$ cat src/rtl/prog_counter_pkg.sv
// rtl/prog_counter_pkg.sv - shared mode/state encodings and direction constants for prog_counter
package prog_counter_pkg;

    typedef enum logic [1:0] {
        MODE_FREE    = 2'b00,
        MODE_MOD     = 2'b01,
        MODE_ONESHOT = 2'b10,
        MODE_HOLD    = 2'b11
    } mode_e;

    typedef enum logic [0:0] {
        ST_RUN  = 1'b0,
        ST_DONE = 1'b1
    } state_e;

    localparam logic DIR_UP   = 1'b1;
    localparam logic DIR_DOWN = 1'b0;

endpackage

$ cat src/rtl/prog_counter_prescaler.sv
// rtl/prog_counter_prescaler.sv - enable-gated prescaler, one tick every prescale+1 advancing cycles
module prog_counter_prescaler
    import prog_counter_pkg::*;
#(
    parameter int PRE_W = 4
) (
    input  logic             clk,
    input  logic             rst_n,
    input  logic             advance,
    input  logic             restart,
    input  logic [PRE_W-1:0] prescale,
    output logic             tick
);

    logic [PRE_W-1:0] r_pre_cnt;
    logic             w_match;

    assign w_match = (r_pre_cnt == prescale);
    assign tick    = advance && w_match;

    // A prescale lowered below r_pre_cnt lets the count run on and wrap naturally.
    always_ff @(posedge clk or negedge rst_n) begin
        if (!rst_n) begin
            r_pre_cnt <= '0;
        end else if (restart) begin
            r_pre_cnt <= '0;
        end else if (advance) begin
            r_pre_cnt <= w_match ? '0 : r_pre_cnt + 1'b1;
        end
    end

endmodule

$ cat src/rtl/prog_counter.sv
// rtl/prog_counter.sv - prescaled FREE/MOD/ONESHOT/HOLD up/down counter with terminal-count pulse
// Optional capture port set enabled by defining PROG_COUNTER_CAPTURE_EN.
module prog_counter
    import prog_counter_pkg::*;
#(
    parameter int WIDTH = 8,
    parameter int PRE_W = 4
) (
    input  logic             clk,
    input  logic             rst_n,
    input  logic             en,
    input  logic [1:0]       mode,
    input  logic             dir,
    input  logic             clear,
    input  logic             load_valid,
    input  logic [WIDTH-1:0] load_value,
    input  logic [WIDTH-1:0] limit,
    input  logic [PRE_W-1:0] prescale,
`ifdef PROG_COUNTER_CAPTURE_EN
    input  logic             capture,
    output logic [WIDTH-1:0] cap_value,
    output logic             cap_valid,
`endif
    output logic [WIDTH-1:0] count,
    output logic             tc,
    output logic             done,
    output logic             running
);

    localparam logic [WIDTH-1:0] CNT_ONE = WIDTH'(1);
    localparam logic [WIDTH-1:0] CNT_MAX = '1;

    logic [WIDTH-1:0] r_count;
    logic             r_tc;
    logic             r_done;
    logic [0:0]       r_state;

    logic             w_advance;
    logic             w_restart;
    logic             w_tick;
    logic             w_up;
    logic [WIDTH-1:0] w_count_nxt;
    logic             w_tc_nxt;
    logic [0:0]       w_state_nxt;

    assign w_advance = (r_state == ST_RUN) && en && (mode != MODE_HOLD);
    assign w_restart = clear || load_valid;
    assign w_up      = (dir == DIR_UP);

    prog_counter_prescaler #(
        .PRE_W    (PRE_W)
    ) u_prescaler (
        .clk      (clk),
        .rst_n    (rst_n),
        .advance  (w_advance),
        .restart  (w_restart),
        .prescale (prescale),
        .tick     (w_tick)
    );

    // Strobes outrank the tick; all wrap/terminal decisions look at the pre-step count.
    always_comb begin
        w_count_nxt = r_count;
        w_tc_nxt    = 1'b0;
        w_state_nxt = r_state;
        if (clear) begin
            w_count_nxt = '0;
            w_state_nxt = ST_RUN;
        end else if (load_valid) begin
            w_count_nxt = load_value;
            w_state_nxt = ST_RUN;
        end else if (r_state == ST_DONE) begin
            if (mode != MODE_ONESHOT) begin
                w_state_nxt = ST_RUN;
            end
        end else if (w_tick) begin
            case (mode)
                MODE_FREE: begin
                    if (w_up) begin
                        w_count_nxt = r_count + CNT_ONE;
                        w_tc_nxt    = (r_count == CNT_MAX);
                    end else begin
                        w_count_nxt = r_count - CNT_ONE;
                        w_tc_nxt    = (r_count == '0);
                    end
                end
                MODE_MOD: begin
                    if (w_up) begin
                        if (r_count >= limit) begin
                            w_count_nxt = '0;
                            w_tc_nxt    = 1'b1;
                        end else begin
                            w_count_nxt = r_count + CNT_ONE;
                        end
                    end else begin
                        if (r_count == '0) begin
                            w_count_nxt = limit;
                            w_tc_nxt    = 1'b1;
                        end else begin
                            w_count_nxt = r_count - CNT_ONE;
                        end
                    end
                end
                MODE_ONESHOT: begin
                    if (w_up ? (r_count >= limit) : (r_count == '0)) begin
                        w_tc_nxt    = 1'b1;
                        w_state_nxt = ST_DONE;
                    end else if (w_up) begin
                        w_count_nxt = r_count + CNT_ONE;
                    end else begin
                        w_count_nxt = r_count - CNT_ONE;
                    end
                end
                default: begin
                    w_count_nxt = r_count;
                end
            endcase
        end
    end

    always_ff @(posedge clk or negedge rst_n) begin
        if (!rst_n) begin
            r_count <= '0;
            r_tc    <= 1'b0;
            r_done  <= 1'b0;
            r_state <= ST_RUN;
        end else begin
            r_count <= w_count_nxt;
            r_tc    <= w_tc_nxt;
            r_done  <= (w_state_nxt == ST_DONE);
            r_state <= w_state_nxt;
        end
    end

    assign count   = r_count;
    assign tc      = r_tc;
    assign done    = r_done;
    assign running = w_advance;

`ifdef PROG_COUNTER_CAPTURE_EN
    logic [WIDTH-1:0] r_cap_value;
    logic             r_cap_valid;

    always_ff @(posedge clk or negedge rst_n) begin
        if (!rst_n) begin
            r_cap_value <= '0;
            r_cap_valid <= 1'b0;
        end else begin
            r_cap_valid <= capture;
            if (capture) begin
                r_cap_value <= r_count;
            end
        end
    end

    assign cap_value = r_cap_value;
    assign cap_valid = r_cap_valid;
`endif

endmodule

$ cat config.mk
export PLATFORM = asap7
export DESIGN_NAME = prog_counter
export DESIGN_NICKNAME = d
export VERILOG_FILES = /design/src/rtl/prog_counter_pkg.sv /design/src/rtl/prog_counter_prescaler.sv /design/src/rtl/prog_counter.sv
export SDC_FILE = /design/constraint.sdc
export NUM_CORES = 1
export LEC_CHECK = 0
export ABC_CLOCK_PERIOD_IN_PS = 347
export BUFFER_PORTS_ARGS = -buffer_cell BUFx4_ASAP7_75t_R
export CAP_MARGIN = 20
export CORE_ASPECT_RATIO = 1.75
export CORE_MARGIN = 0.5
export CORE_UTILIZATION = 55
export CORNER = TC
export CTS_CLUSTER_SIZE = 40
export DETAILED_ROUTE_END_ITERATION = 8
export PLACE_DENSITY_LB_ADDON = 0.2
export SLEW_MARGIN = 0
export SYNTH_ARGS = -nofsm -noshare
export SYNTH_HDL_FRONTEND = slang
export SYNTH_SLANG_ARGS = --single-unit
$ cat constraint.sdc
# times in ps, capacitances in fF
create_clock -name clk -period 347 [get_ports clk]
set_clock_uncertainty 15 [all_clocks]
set_input_delay 69.4 -clock clk [delete_from_list [all_inputs] [get_ports clk]]
set_output_delay 69.4 -clock clk [all_outputs]
set_load 5 [all_outputs]
; Word level (Yosys, flattened, before mapping)
; Cells that the tools add are included.
[classes]
n_addsub = 3
order_cmp = 1
n_eq_ne = 8
n_mux = 30
bitwise = 1
reduce_logical = 10
[ops]
columns = operator, n
row1 = 8-bit 2-to-1 mux, 9
row2 = 8-bit one-hot mux with 3 select lines, 1
row3 = 1-bit 2-to-1 mux, 16
row4 = 4-bit 2-to-1 mux, 3
row5 = "8-bit by 1-bit adder with 8-bit output, second input constant", 1
row6 = "8-bit equality test, second input constant", 1
row7 = 8-bit >= comparator, 1
row8 = 8-bit zero test, 1
row9 = "8-bit by 1-bit subtractor with 8-bit output, second input constant", 1
row10 = 5-bit nonzero test, 1
row11 = "4-bit by 1-bit adder with 4-bit output, second input constant", 1
row12 = 4-bit equality test, 1
row13 = "2-bit != test, second input constant", 2
row14 = "4-bit != test, second input constant", 1
row15 = 4-bit AND reduction, 1
row16 = 1-bit logical AND, 3
row17 = "3-bit != test, second input constant", 1
row18 = 1-bit one-hot mux with 3 select lines, 1
row19 = 3-bit nonzero test, 1
row20 = "2-bit by 1-bit equality test with 1-bit output, second input constant", 1
row21 = "2-bit equality test, second input constant", 1
row22 = 2-bit zero test, 1
row23 = 2-bit nonzero test, 1
row24 = 1-bit logical OR, 1
row25 = 1-bit NOT, 1
[totals]
reg_bits = 14
inputBits = 28
out_inout_bits = 11
wordCells = 57

; Depth between registers and ports, before layout
; Gate-level depths: netlist (run 1).
[logic_depth]
word_depth = 8
ltp_mapped = 8
depth_no_buf = 8

; Modules after synthesis
; Synthesis (run 1) repeated with hierarchy kept, for this count alone.
[unflattened]
hier_cells = 206
hier_area_um2 = 24.786
[by_module_without_submodules]
columns = module, n_inst, cells_per_inst, area_each_um2, seq_area_each_um2
row1 = prog_counter, 1, 176, 20.543, 3.791
row2 = prog_counter_prescaler, 1, 30, 4.243, 1.516

; Least setup slack after synthesis (run 1)
; OpenSTA, ideal clock, no wires.
[synth_timing]
path_kind = flip-flop to flip-flop
startpoint = register r_count[0] (netlist: count[0])
endpoint = register r_count[0] (netlist: count[0])
setup_ps = 22.9
arrival_time_ps = 291.4
required_time_ps = 309.1
path_slack_ps = 17.7
path_stages_with_launch = 8
n_path_buf = 0
synth_period_minus_slack_ps = 329.3
path_cell_list = DFFASRHQNx1 -> OA211x2 -> OA22x2 -> MAJx2 -> OA211x2 -> OR2x2 -> NAND2x2 -> AO32x1
[synth_between]
elab_chain_len = 8
word_cells_on_any_way = 17
cone_classes = add/sub: 2 / order compare: 1 / eq/ne: 1 / mux: 11 / reduce/logical: 2
[synth_rtl]
columns = item, line_no
row1 = start: declaration, prog_counter.sv:33  ; logic [WIDTH-1:0] r_count;
row2 = start signal: assignment, prog_counter.sv:128  ; r_count <= w_count_nxt;
row3 = 8-bit by 1-bit subtractor with 8-bit output (tied with other cells), "prog_counter.sv:83, prog_counter.sv:100, prog_counter.sv:111"
row4 = 8-bit 2-to-1 mux (on tied branches), n/a
row5 = 8-bit 2-to-1 mux (on tied branches), "prog_counter.sv:105, prog_counter.sv:88"
row6 = 8-bit one-hot mux with 3 select lines, prog_counter.sv:77  ; case (mode)
row7 = 8-bit 2-to-1 mux, prog_counter.sv:76  ; end else if (w_tick) begin
row8 = 8-bit 2-to-1 mux, prog_counter.sv:72  ; end else if (r_state == ST_DONE) begin
row9 = 8-bit 2-to-1 mux, prog_counter.sv:69  ; end else if (load_valid) begin
row10 = 8-bit 2-to-1 mux, prog_counter.sv:66  ; if (clear) begin
; Parallel ways exist; a longest one is shown, timed or not. The select of a mux whose other input is x is not followed.
; A chain may end at the register's enable or synchronous reset.

; Worst setup path in the final report (run 1)
[layout_timing]
startpoint = register r_count[0] (netlist: count[0])
endpoint = register r_count[5] (netlist: count[5])
; The elaborated chain is that of the path after synthesis.

==> summary.md, run 1 <==
| Metric | Value |
|---|---|
| Seq pwr share | 0.248 |
| Initial Utilization | 0.562 |
| Layout net count | 254 |
| Die area | 52.3 µm² |
| Clock slew at reported path FFs | 24 ps |
| #FFs+latches synth | 14 |
| Post-synth cell types | 33 |
| Post-CTS Resized | 0 |
| Die height | around 9.2 µm |
| Routed via count | roughly 1,800 |
| IO Port Bufs | 38 |
| ANT cells | 0 |
| Share of cells above drive strength 1 | 0.527 |
| Clock sinks | 14 |
| CP Class | reg -> reg |
| Multi-input gate area | 14.2 µm² |
| Post-route minimum period | 339 ps |
| Layout Utilization | 0.743 |
| TritonCTS Buffers | 3 |
| WL per Instance | 1.61 µm |
| Logic pwr share | 0.616 |
| Final setup fails | 0 |
| Vias in the first global route | 1,761 |
| Internal cell power | around 0.10 mW |
| Clock power share | 0.135 |
| Final cell area excluding filler cells | 28.0 µm² |
| First-pass GRT wire length | 738 µm |
| CP max FO | 6 |
| Synth Instances | roughly 160 |
| Post-DP Area | around 28 µm² |
| Drt via density | 6.31 |
| Syn_area_per_cell | 0.129 µm² |
| Net Sw Power | 0.0660 mW |
| Worst-skew pair later-pin latency | 41 ps |
| Gpl congestion | 0.516 |
| Post-synth ARST share | 1.00 |
| Drt total wl | 456 µm |
| Setup bufs post-CTS | 0 |
| Critical Path AT | 361 ps |
| FF+latch area | 5.31 µm² |
| Final Hold Violating Endpoints | 0 |
| Crit Reg-Reg Endpoint | count[5] |
| Number of H-tree levels | 1 |
| DRT iter0 DRCs | 36 |
| Post-synth top flop | DFFASRHQNx1 |
| Final setup margin | 8.33 ps |
| Reg2Reg Setup Slack | 8 ps |
| TritonCTS clock tree | done |
| Std-Cell Rows | 30 |
| RSZ-0062 raised after global routing | no |
| Root buf cell | BUFx2 |
| Status | finished, final reports clean |
| CTS max path bufs | 2 |
| Core Region | roughly 38 µm² |
| Reg2reg start | count[0] |
| Synth Cell Area | 21.1 µm² |
| Hold Crit Class | in -> async |
| Max Cap Viol | 0 |
| Cell leakage power | 21.7 nW |
| Largest net degree at the start of global routing | 15 |
| Die Span X | roughly 5.7 µm |
| Crit end category | flip-flop |
| Io pins | 39 |
| Seq/Total Area, Yosys | 0.251 |
| Synth-to-layout area growth | 32.3% |
| Max-slew headroom | 0.763 |
| Cts hold-fix bufs | 0 |
| Antenna Violating Nets Remaining | 0 |
| Sw frac | 0.391 |
| Synth warnings | 1 |
| Pins Over Slew Limit | 0 |
| Data required time at the worst endpoint | between 300 and 400 ps |
| Setup TNS | 0 ps |
| Grt ovf | 0 |
| Critical Path Source Type | flip-flop |
| FMAX | roughly 3000 MHz |
| Post-route clock period utilization | 0.976 |
| Dpl ws | -1.25 ps |
| DR pass1 iterations | 2 |
| Gr usage total | 0.115 |
| Maximum vdd drop | 2540 µV |
| Fill cells | 229 |
| PwrDens | 6030 nW/µm² |
| HPWL Detailed | 405 µm |
| # DRC | 0 |
| Worst r2r path cells | 7 |
| Worst slew pin tran | 75.9 ps |
## worst max path at each step
stage	slack, ps	from	to	cells after the start
6_report	8	count[0]	count[5]	7
5_1_grt	2	count[0]	count[5]	7
4_1_cts	5	count[0]	count[5]	7
3_5_place_dp	-1	limit[0]	count[1]	8
3_3_place_gp	5	limit[0]	count[0]	8
2_1_floorplan	18	count[0]	count[0]	7
## routing by layer
layer / wire [µm] / global-route usage
M7: 0 / 0
M6: 0 / 0
M3: 270 / 0.270
M2: 135 / 0.213
M4: 29 / 0.00977
M5: 21 / 0.0484
## metrics by stage
| stage | instances | hold slack, ps | total power [mW] |
|---|---|---|---|
| floorplan | 177 | 33.2 | 0.120 |
| global placement | 280 | 54.0 | 0.144 |
| detailed placement | 280 | 53.6 | 0.146 |
| CTS | 283 | 10.5 | 0.168 |
| global route | 284 | 9.23 | 0.173 |
| finish | 284 | 10.7 | 0.169 |
## worst max-delay path, stage by stage (launching register included)
cell,delay (ps)
DFFASRHQNx1,79
OA211x2,49
OA22x2,27
MAJx2,29
OA211x2,37
OA21x2,33
OA211x2,38
AO22x2,26
## cell families after synthesis
group	share of synthesized area
flops	0.251
buf+inv	0.0731
fa+ha+maj	0.0186
xor+xnor	0.130
simple gates	0.221
other cells	0.00207
compound gates	0.303
## synth_stat cells, types with 2 or more instances
library cell / instances / area [µm²]
OA22x2: 2 / 0.292
OA21x2: 11 / 1.12
XNOR2x2: 11 / 1.76
OAI21x1: 5 / 0.583
AO22x2: 5 / 0.729
AO21x1: 5 / 0.437
AO221x1: 3 / 0.437
AND2x2: 5 / 0.437
OA211x2: 11 / 1.28
OR2x2: 7 / 0.612
AND4x1: 6 / 0.612
NOR2x1: 4 / 0.350
XOR2x2: 4 / 0.642
NAND2x1: 6 / 0.525
MAJx2: 3 / 0.394
XNOR2x1: 2 / 0.350
DFFASRHQNx1: 14 / 5.31
BUFx6f: 3 / 0.437
INVx1: 17 / 0.744
AO32x1: 2 / 0.233
BUFx2: 4 / 0.292
AOI21x1: 5 / 0.583
AND3x1: 10 / 0.875
OR3x1: 10 / 0.875
## flip-flops by register name, summed over array words and instances (netlist names)
| name | flops |
|---|---|
| r_state | 1 |
| u_prescaler.r_pre_cnt | 4 |
| tc | 1 |
| count | 8 |
## layout by cell type (no fill, tap or decap)
| master | count |
|---|---|
| BUFx2 | 3 |
| TIEHIx1 | 14 |
| DFFASRHQNx1 | 14 |
| NAND2x1 | 6 |
| OR4x1 | 1 |
| OA21x2 | 11 |
| AOI211x1 | 1 |
| NOR2x1 | 4 |
| AOI21x1 | 5 |
| BUFx3 | 13 |
| AO22x1 | 1 |
| OR2x2 | 7 |
| MAJx2 | 3 |
| AND4x1 | 6 |
| AO22x2 | 5 |
| AND3x1 | 10 |
| AO21x1 | 5 |
| BUFx4 | 38 |
| AND2x4 | 1 |
| XNOR2x2 | 11 |
| XNOR2x1 | 2 |
| INVx3 | 1 |
| AO221x1 | 3 |
| OA221x2 | 1 |
| OAI21x1 | 5 |
| OR3x1 | 10 |
| AO32x1 | 2 |
| XOR2x2 | 4 |
| INVx1 | 17 |
| OA22x2 | 2 |
| NAND2x2 | 1 |
| AO222x2 | 1 |
| AND2x2 | 5 |
| OA211x2 | 11 |
## area by class of cell
| class | count | share of cell area |
|---|---|---|
| Tie cell | 14 | 0.0219 |
| Inverter | 18 | 0.0292 |
| Tap cell | 60 | 0.0626 |
| Multi-Input combinational cell | 124 | 0.509 |
| Clock buffer | 3 | 0.00782 |
| Timing Repair Buffer | 51 | 0.179 |
| Sequential cell | 14 | 0.190 |
## power by group through the flow
stage          clock [mW]  combinational (mW)  sequential [mW]
2_1_floorplan           0              0.0795           0.0406
3_3_place_gp            0               0.102           0.0426
3_5_place_dp            0               0.103           0.0426
4_1_cts            0.0231               0.103           0.0417
5_1_grt            0.0242               0.107           0.0421
6_report           0.0228               0.104           0.0419
Power figures use the tool's default switching activity.
==> run 2: changes to the inputs <==
Settings changed: CORE_UTILIZATION 55 to 56, SLEW_MARGIN 0 to 30, SYNTH_HIERARCHICAL from default to 1, SYNTH_MINIMUM_KEEP_SIZE from default to 0.
==> run 2 against run 1 <==
  * Fmax increased by 1.2%
  * Critical path type unchanged
  * Die area increased by 13%
  * Critical path depth increased by 1
  * Sequential power decreased by 5.7%
  * Largest power group unchanged
  * Setup slack improved by 4.1 ps
  * Via count increased by 20%
  * Combinational power about the same
  * Synthesized area increased by 17%
==> summary.md, run 2 <==
| Metric | Value |
|---|---|
| Status | finished, final reports clean |
| Maximum vdd drop | 2300 µV |
| Synth top cells by count | INVx1 (24), AND3x1 (18), AO21x1 (14), DFFASRHQNx1 (14), NAND2x1 (10) |
| Max Cap Viol | 0 |
| Critical Path AT | approximately 360 ps |
| CP peak stage delay | 74 ps |
| Post-route minimum period | 335 ps |
| FMAX | ~3000 MHz |
| Pins Over Slew Limit | 0 |
| Core Region | approximately 43 µm² |
| IO Port Bufs | 38 |
| Final setup margin | 12.4 ps |
| Vias in the first global route | ~2,100 |
| Worst hold margin | just under 10 ps |
| Grt ovf | 0 |
| Synth-to-layout area growth | 30.9% |
| Max reg flops | 8 |
| Number of H-tree levels | 1 |
| Syn_area_per_cell | 0.120 µm² |
| Cell leakage power | roughly 26 nW |
| Worst slew pin tran | 63.6 ps |
| TritonCTS clock tree | done |
| TritonCTS Buffers | 3 |
| Crit end category | flip-flop |
| Max-slew headroom | 0.801 |
| WL per Instance | 1.67 µm |
| Post-synth cell types | 38 |
| Gr usage total | 0.122 |
| DRT iter0 DRCs | 34 |
| Data required time at the worst endpoint | ~370 ps |
| Cell taking the most area after synthesis | DFFASRHQNx1 |
| Yosys top cell area share | 0.214 |
| Ranking of synthesized cells by area | DFFASRHQNx1 (21%), AND3x1 (6.4%), AO21x1 (4.9%) |
| Routed via count | around 2,200 |
| Final setup fails | 0 |
| Clock sinks | 14 |
| Std-Cell Rows | 32 |
| Tot Pwr | approximately 0.18 mW |
| CTS max path bufs | 2 |
| Worst-skew pair later-pin latency | 43 ps |
| Largest net degree at the start of global routing | 15 |
| Root buf cell | BUFx2 |
| Io pins | 39 |
| ANT cells | 0 |
| First-pass GRT wire length | 908 µm |
| Die area | a little under 60 µm² |
| RSZ-0062 raised after global routing | no |
| Synth Cell Area | roughly 25 µm² |
| Drt total wl | 559 µm |
| Most common cell in the netlist | INVx1 |
| #FFs+latches synth | 14 |
| Layout net count | 300 |
| Initial Utilization | 0.577 |
| PwrDens | 5410 nW/µm² |
| Antenna Violating Nets Remaining | 0 |
| Final Hold Violating Endpoints | 0 |
| Post-synth top flop | DFFASRHQNx1 |
| Most common cell after layout, fill and taps aside | BUFx4 |
| Die Span X | about 6 µm |
| Clock slew at reported path FFs | 27 ps |
| Cts hold-fix bufs | 0 |
| Leading cell types in the layout, fill and taps excluded | BUFx4 (38), BUFx3 (26), INVx1 (23) |
| Synth Instances | 206 |
| CP Class | reg -> reg |
| Share of cells above drive strength 1 | 0.428 |
| Drt via density | 6.44 |
| Seq/Total Area, Yosys | 0.214 |
| Fill cells | 250 |
| DR pass1 iterations | 3 |
| HPWL Detailed | 485 µm |
| # DRC | 0 |
| CP cell instances | BUFx3, AND5x1, NAND2x1, BUFx3, OR3x1, AND3x1, OA211x2, OA211x2 |
| Critical Path Source Type | flip-flop |
| Dpl ws | -11.7 ps |
| CP max FO | 7 |
| Gpl congestion | 0.571 |
| Hold Crit Class | in -> async |
| CP max-delay cell | DFFASRHQNx1 |
| Die height | between 9 and 10 µm |
| Synth warnings | 33 |
| Post-route clock period utilization | 0.964 |
| Post-synth ARST share | 1.00 |
run 2: cell count changes after synthesis, moves of 4 or more:
cell     change
AND3x1       +8
AO21x1       +9
AO22x2       -5
INVx1        +7
NAND2x1      +4
OA211x2      -5
OR4x1        +6
XNOR2x1      +5
XNOR2x2      -4
XOR2x2       -4
run 2: metrics by stage:
stage	TNS, ps	area, µm²	utilization	std cells
after floorplan	-76.8	25.8	-	218
after global placement	-4.61	32.0	0.745	330
after detailed placement	-36.7	32.0	0.745	330
after CTS	0	32.4	0.754	334
after global routing	0	32.5	0.756	335
final	0	32.5	0.756	335
run 2: routing by layer:
metal	up-vias	global-route usage	wire (µm)
M4	28	0.00815	20
M7	-	0	0
M6	0	0	0
M2	1180	0.227	173
M3	108	0.297	341
M5	0	0.0437	24
M1	843	-	-
run 2: what timing repair did:
action / in CTS / in global routing
setup buffers: 0 / 1
hold endpoints to repair: 0 / 0
setup endpoints to repair: 0 / 1
gates resized for setup: 0 / 1
run 2: area by class of cell:
cell class	instances	area, µm²	share of cell area
clock buffers	4	0.394	0.0121
inverters	24	1.06	0.0328
multi-input cells	151	17.1	0.526
flip-flops and latches	14	5.31	0.164
well taps	64	1.87	0.0575
tie cells	14	0.612	0.0189
repair buffers	64	6.15	0.190
run 2: critical path, delay by kind of cell, from the launching register on:
| family | cells | cell delay [ps] |
|---|---|---|
| simple gates | 4 | 119 |
| flops | 1 | 74 |
| compound gates | 2 | 62 |
| buf+inv | 2 | 60 |
run 2: cells by family (layout without fill, tap and decap cells):
group / count (synthesis) / in the layout / share of synthesized area
fa+ha+maj: 2 / 2 / 0.0106
simple gates: 79 / 79 / 0.305
buf+inv: 39 / 92 / 0.102
flops: 14 / 14 / 0.214
compound gates: 56 / 56 / 0.270
xor+xnor: 14 / 14 / 0.0947
other cells: 2 / 14 / 0.00353
run 2: worst paths after layout:
check | start | to | slack [ps] | depth (start not counted)
max in group asynchronous | rst_n | u_prescaler/r_pre_cnt[2] | 292 | 1
setup / recovery | count[4] | count[4] | 12 | 8
setup reg to reg | count[4] | count[4] | 12 | 8
hold / removal | rst_n | count[0] | 10 | 1
hold reg to reg | r_state | tc | 70 | 2
min in group clk | clear | count[2] | 28 | 2
run 2: power by group:
part	internal, mW	leakage, nW	switching [mW]	total, mW
combinational	0.0528	23.4	0.0495	0.102
sequential	0.0345	2.12	0.00498	0.0395
clock	0.0185	0.443	0.0153	0.0337
total	0.106	26.0	0.0698	0.176
==> run 3: changes to the inputs <==
Settings changed: MAX_ROUTING_LAYER from default to M5.
==> run 3 against run 2 <==
  * Largest power group unchanged
  * Critical path depth down 1
  * Worst hold slack better by 0.85 ps
  * Die area is the same
  * Critical path type unchanged
  * Sequential cell count unchanged
  * Highest routed layer unchanged
  * Critical endpoint is now count[6]
  * Setup slack lost 6.3 ps
  * First-iteration DRC count rose by 35%
==> summary.md, run 3 (synthesis gave the netlist of run 2 again) <==
| Metric | Value |
|---|---|
| Routed via count | 2,127 |
| Gr usage total | 0.162 |
| Io pins | 39 |
| DR pass1 iterations | 4 |
| PwrDens | 5110 nW/µm² |
| CP Class | reg -> reg |
| Leading cell types in the layout, fill and taps excluded | BUFx4 (38), BUFx3 (25), INVx1 (23) |
| DRT iter0 DRCs | 46 |
| Multi-input gate area | 17.0 µm² |
| Final setup fails | 0 |
| Largest net degree at the start of global routing | 15 |
| WP buf/inv | 2 |
| Final Hold Violating Endpoints | 0 |
| Layout net count | between 200 and 300 |
| Gpl congestion | 0.597 |
| Reg2reg start | count[5] |
| Final setup margin | 6.12 ps |
| CP peak stage delay | 79 ps |
| Reg2Reg Setup Slack | 6 ps |
| Data required time at the worst endpoint | 359 ps |
| IO Port Bufs | 38 |
| Die Span X | ~6.0 µm |
| Hold Crit Class | in -> async |
| Cell leakage power | around 26 nW |
| Die height | a little under 10 µm |
| Status | finished, final reports clean |
| Std-Cell Rows | 32 |
| CP top delay family | simple AND/OR/NAND/NOR gates |
| RSZ-0062 raised after global routing | no |
| First-pass GRT wire length | 925 µm |
| Levels on crit path | 7 |
| HPWL Detailed | 496 µm |
| CP max-delay cell | DFFASRHQNx1 |
| Crit Reg-Reg Endpoint | count[6] |
| Share of cells above drive strength 1 | 0.420 |
| Clock sinks | 14 |
| Setup bufs post-CTS | 0 |
| Maximum vdd drop | 2110 µV |
| CP max FO | 7 |
| Crit end category | flip-flop |
| Root buf cell | BUFx2 |
| Core Region | 42.9 µm² |
| Drt total wl | between 500 and 600 µm |
| Clock slew at reported path FFs | 23 ps |
| Worst-skew pair later-pin latency | 41 ps |
| Worst r2r path cells | 7 |
| Max Cap Viol | 0 |
| Grt ovf | 0 |
| WL per Instance | approximately 1.7 µm |
| Post-CTS Resized | 0 |
| FF+latch area | about 5.3 µm² |
| Post-route minimum period | approximately 340 ps |
| Setup TNS | 0 ps |
| Critical Path AT | roughly 350 ps |
| Vias in the first global route | 2,127 |
| Synth-to-layout area growth | 29.8% |
| Dpl ws | -9.82 ps |
| Drt via density | 6.39 |
| Critical Path Source Type | flip-flop |
| Worst slew pin tran | 63.4 ps |
| Max reg flops | 8 |
| Post-route clock period utilization | 0.982 |
| CP cell instances | BUFx3, AND3x1, NAND2x1, AO221x1, BUFx3, AND3x1, AO221x1 |
| # DRC | 0 |
| Die area | 59.1 µm² |
| ANT cells | 0 |
| Number of H-tree levels | 1 |
| Max-slew headroom | 0.802 |
| Cts hold-fix bufs | 0 |
| CTS max path bufs | 2 |
| Antenna Violating Nets Remaining | 0 |
| Pins Over Slew Limit | 0 |
| TritonCTS clock tree | done |
| TritonCTS Buffers | 3 |
| FMAX | 2930 MHz |
| Initial Utilization | 0.577 |
| Fill cells | 261 |
| Most common cell after layout, fill and taps aside | BUFx4 |
[run 3: worst max-delay path by stage]
stage | start | end | slack, ps
final | count[5] | count[6] | 6
after global routing | count[5] | count[6] | 1
after CTS | count[4] | count[6] | 9
after detailed placement | mode[1] | count[0] | -10
after global placement | mode[1] | count[0] | -4
after floorplan | mode[0] | count[0] | -19
[run 3: metrics by stage]
step	instance area, µm²	util	cells	hold WS, ps	total power, mW
3_3_place_gp	32.0	0.745	330	60.2	0.141
6_report	32.2	0.750	333	10.8	0.164
3_5_place_dp	32.0	0.745	330	60.3	0.141
4_1_cts	32.2	0.750	333	10.5	0.164
5_1_grt	32.2	0.750	333	8.31	0.170
2_1_floorplan	25.8	-	218	33.2	0.116
[run 3: final cells by class]
| cell class | count | area share |
|---|---|---|
| Tie cell | 14 | 0.0190 |
| Timing Repair Buffer | 63 | 0.188 |
| Multi-Input combinational cell | 151 | 0.530 |
| Sequential cell | 14 | 0.165 |
| Tap cell | 64 | 0.0580 |
| Clock buffer | 3 | 0.00680 |
| Inverter | 24 | 0.0331 |
[run 3: where the power goes]
part,switching [mW],leakage (nW),internal (mW)
clock network,0.0140,0.205,0.00896
logic,0.0494,23.2,0.0523
registers,0.00505,2.12,0.0345
[run 3: layer usage]
layer / up-vias / GRT usage / part of all wire / routed length, µm
M7: - / - / 0 / 0
M6: 0 / - / 0 / 0
M5: 0 / 0.0416 / 0.035 / 20
M4: 26 / 0.0111 / 0.044 / 25
M3: 111 / 0.310 / 0.62 / 353
M2: 1148 / 0.226 / 0.30 / 172
M1: 842 / - / - / -
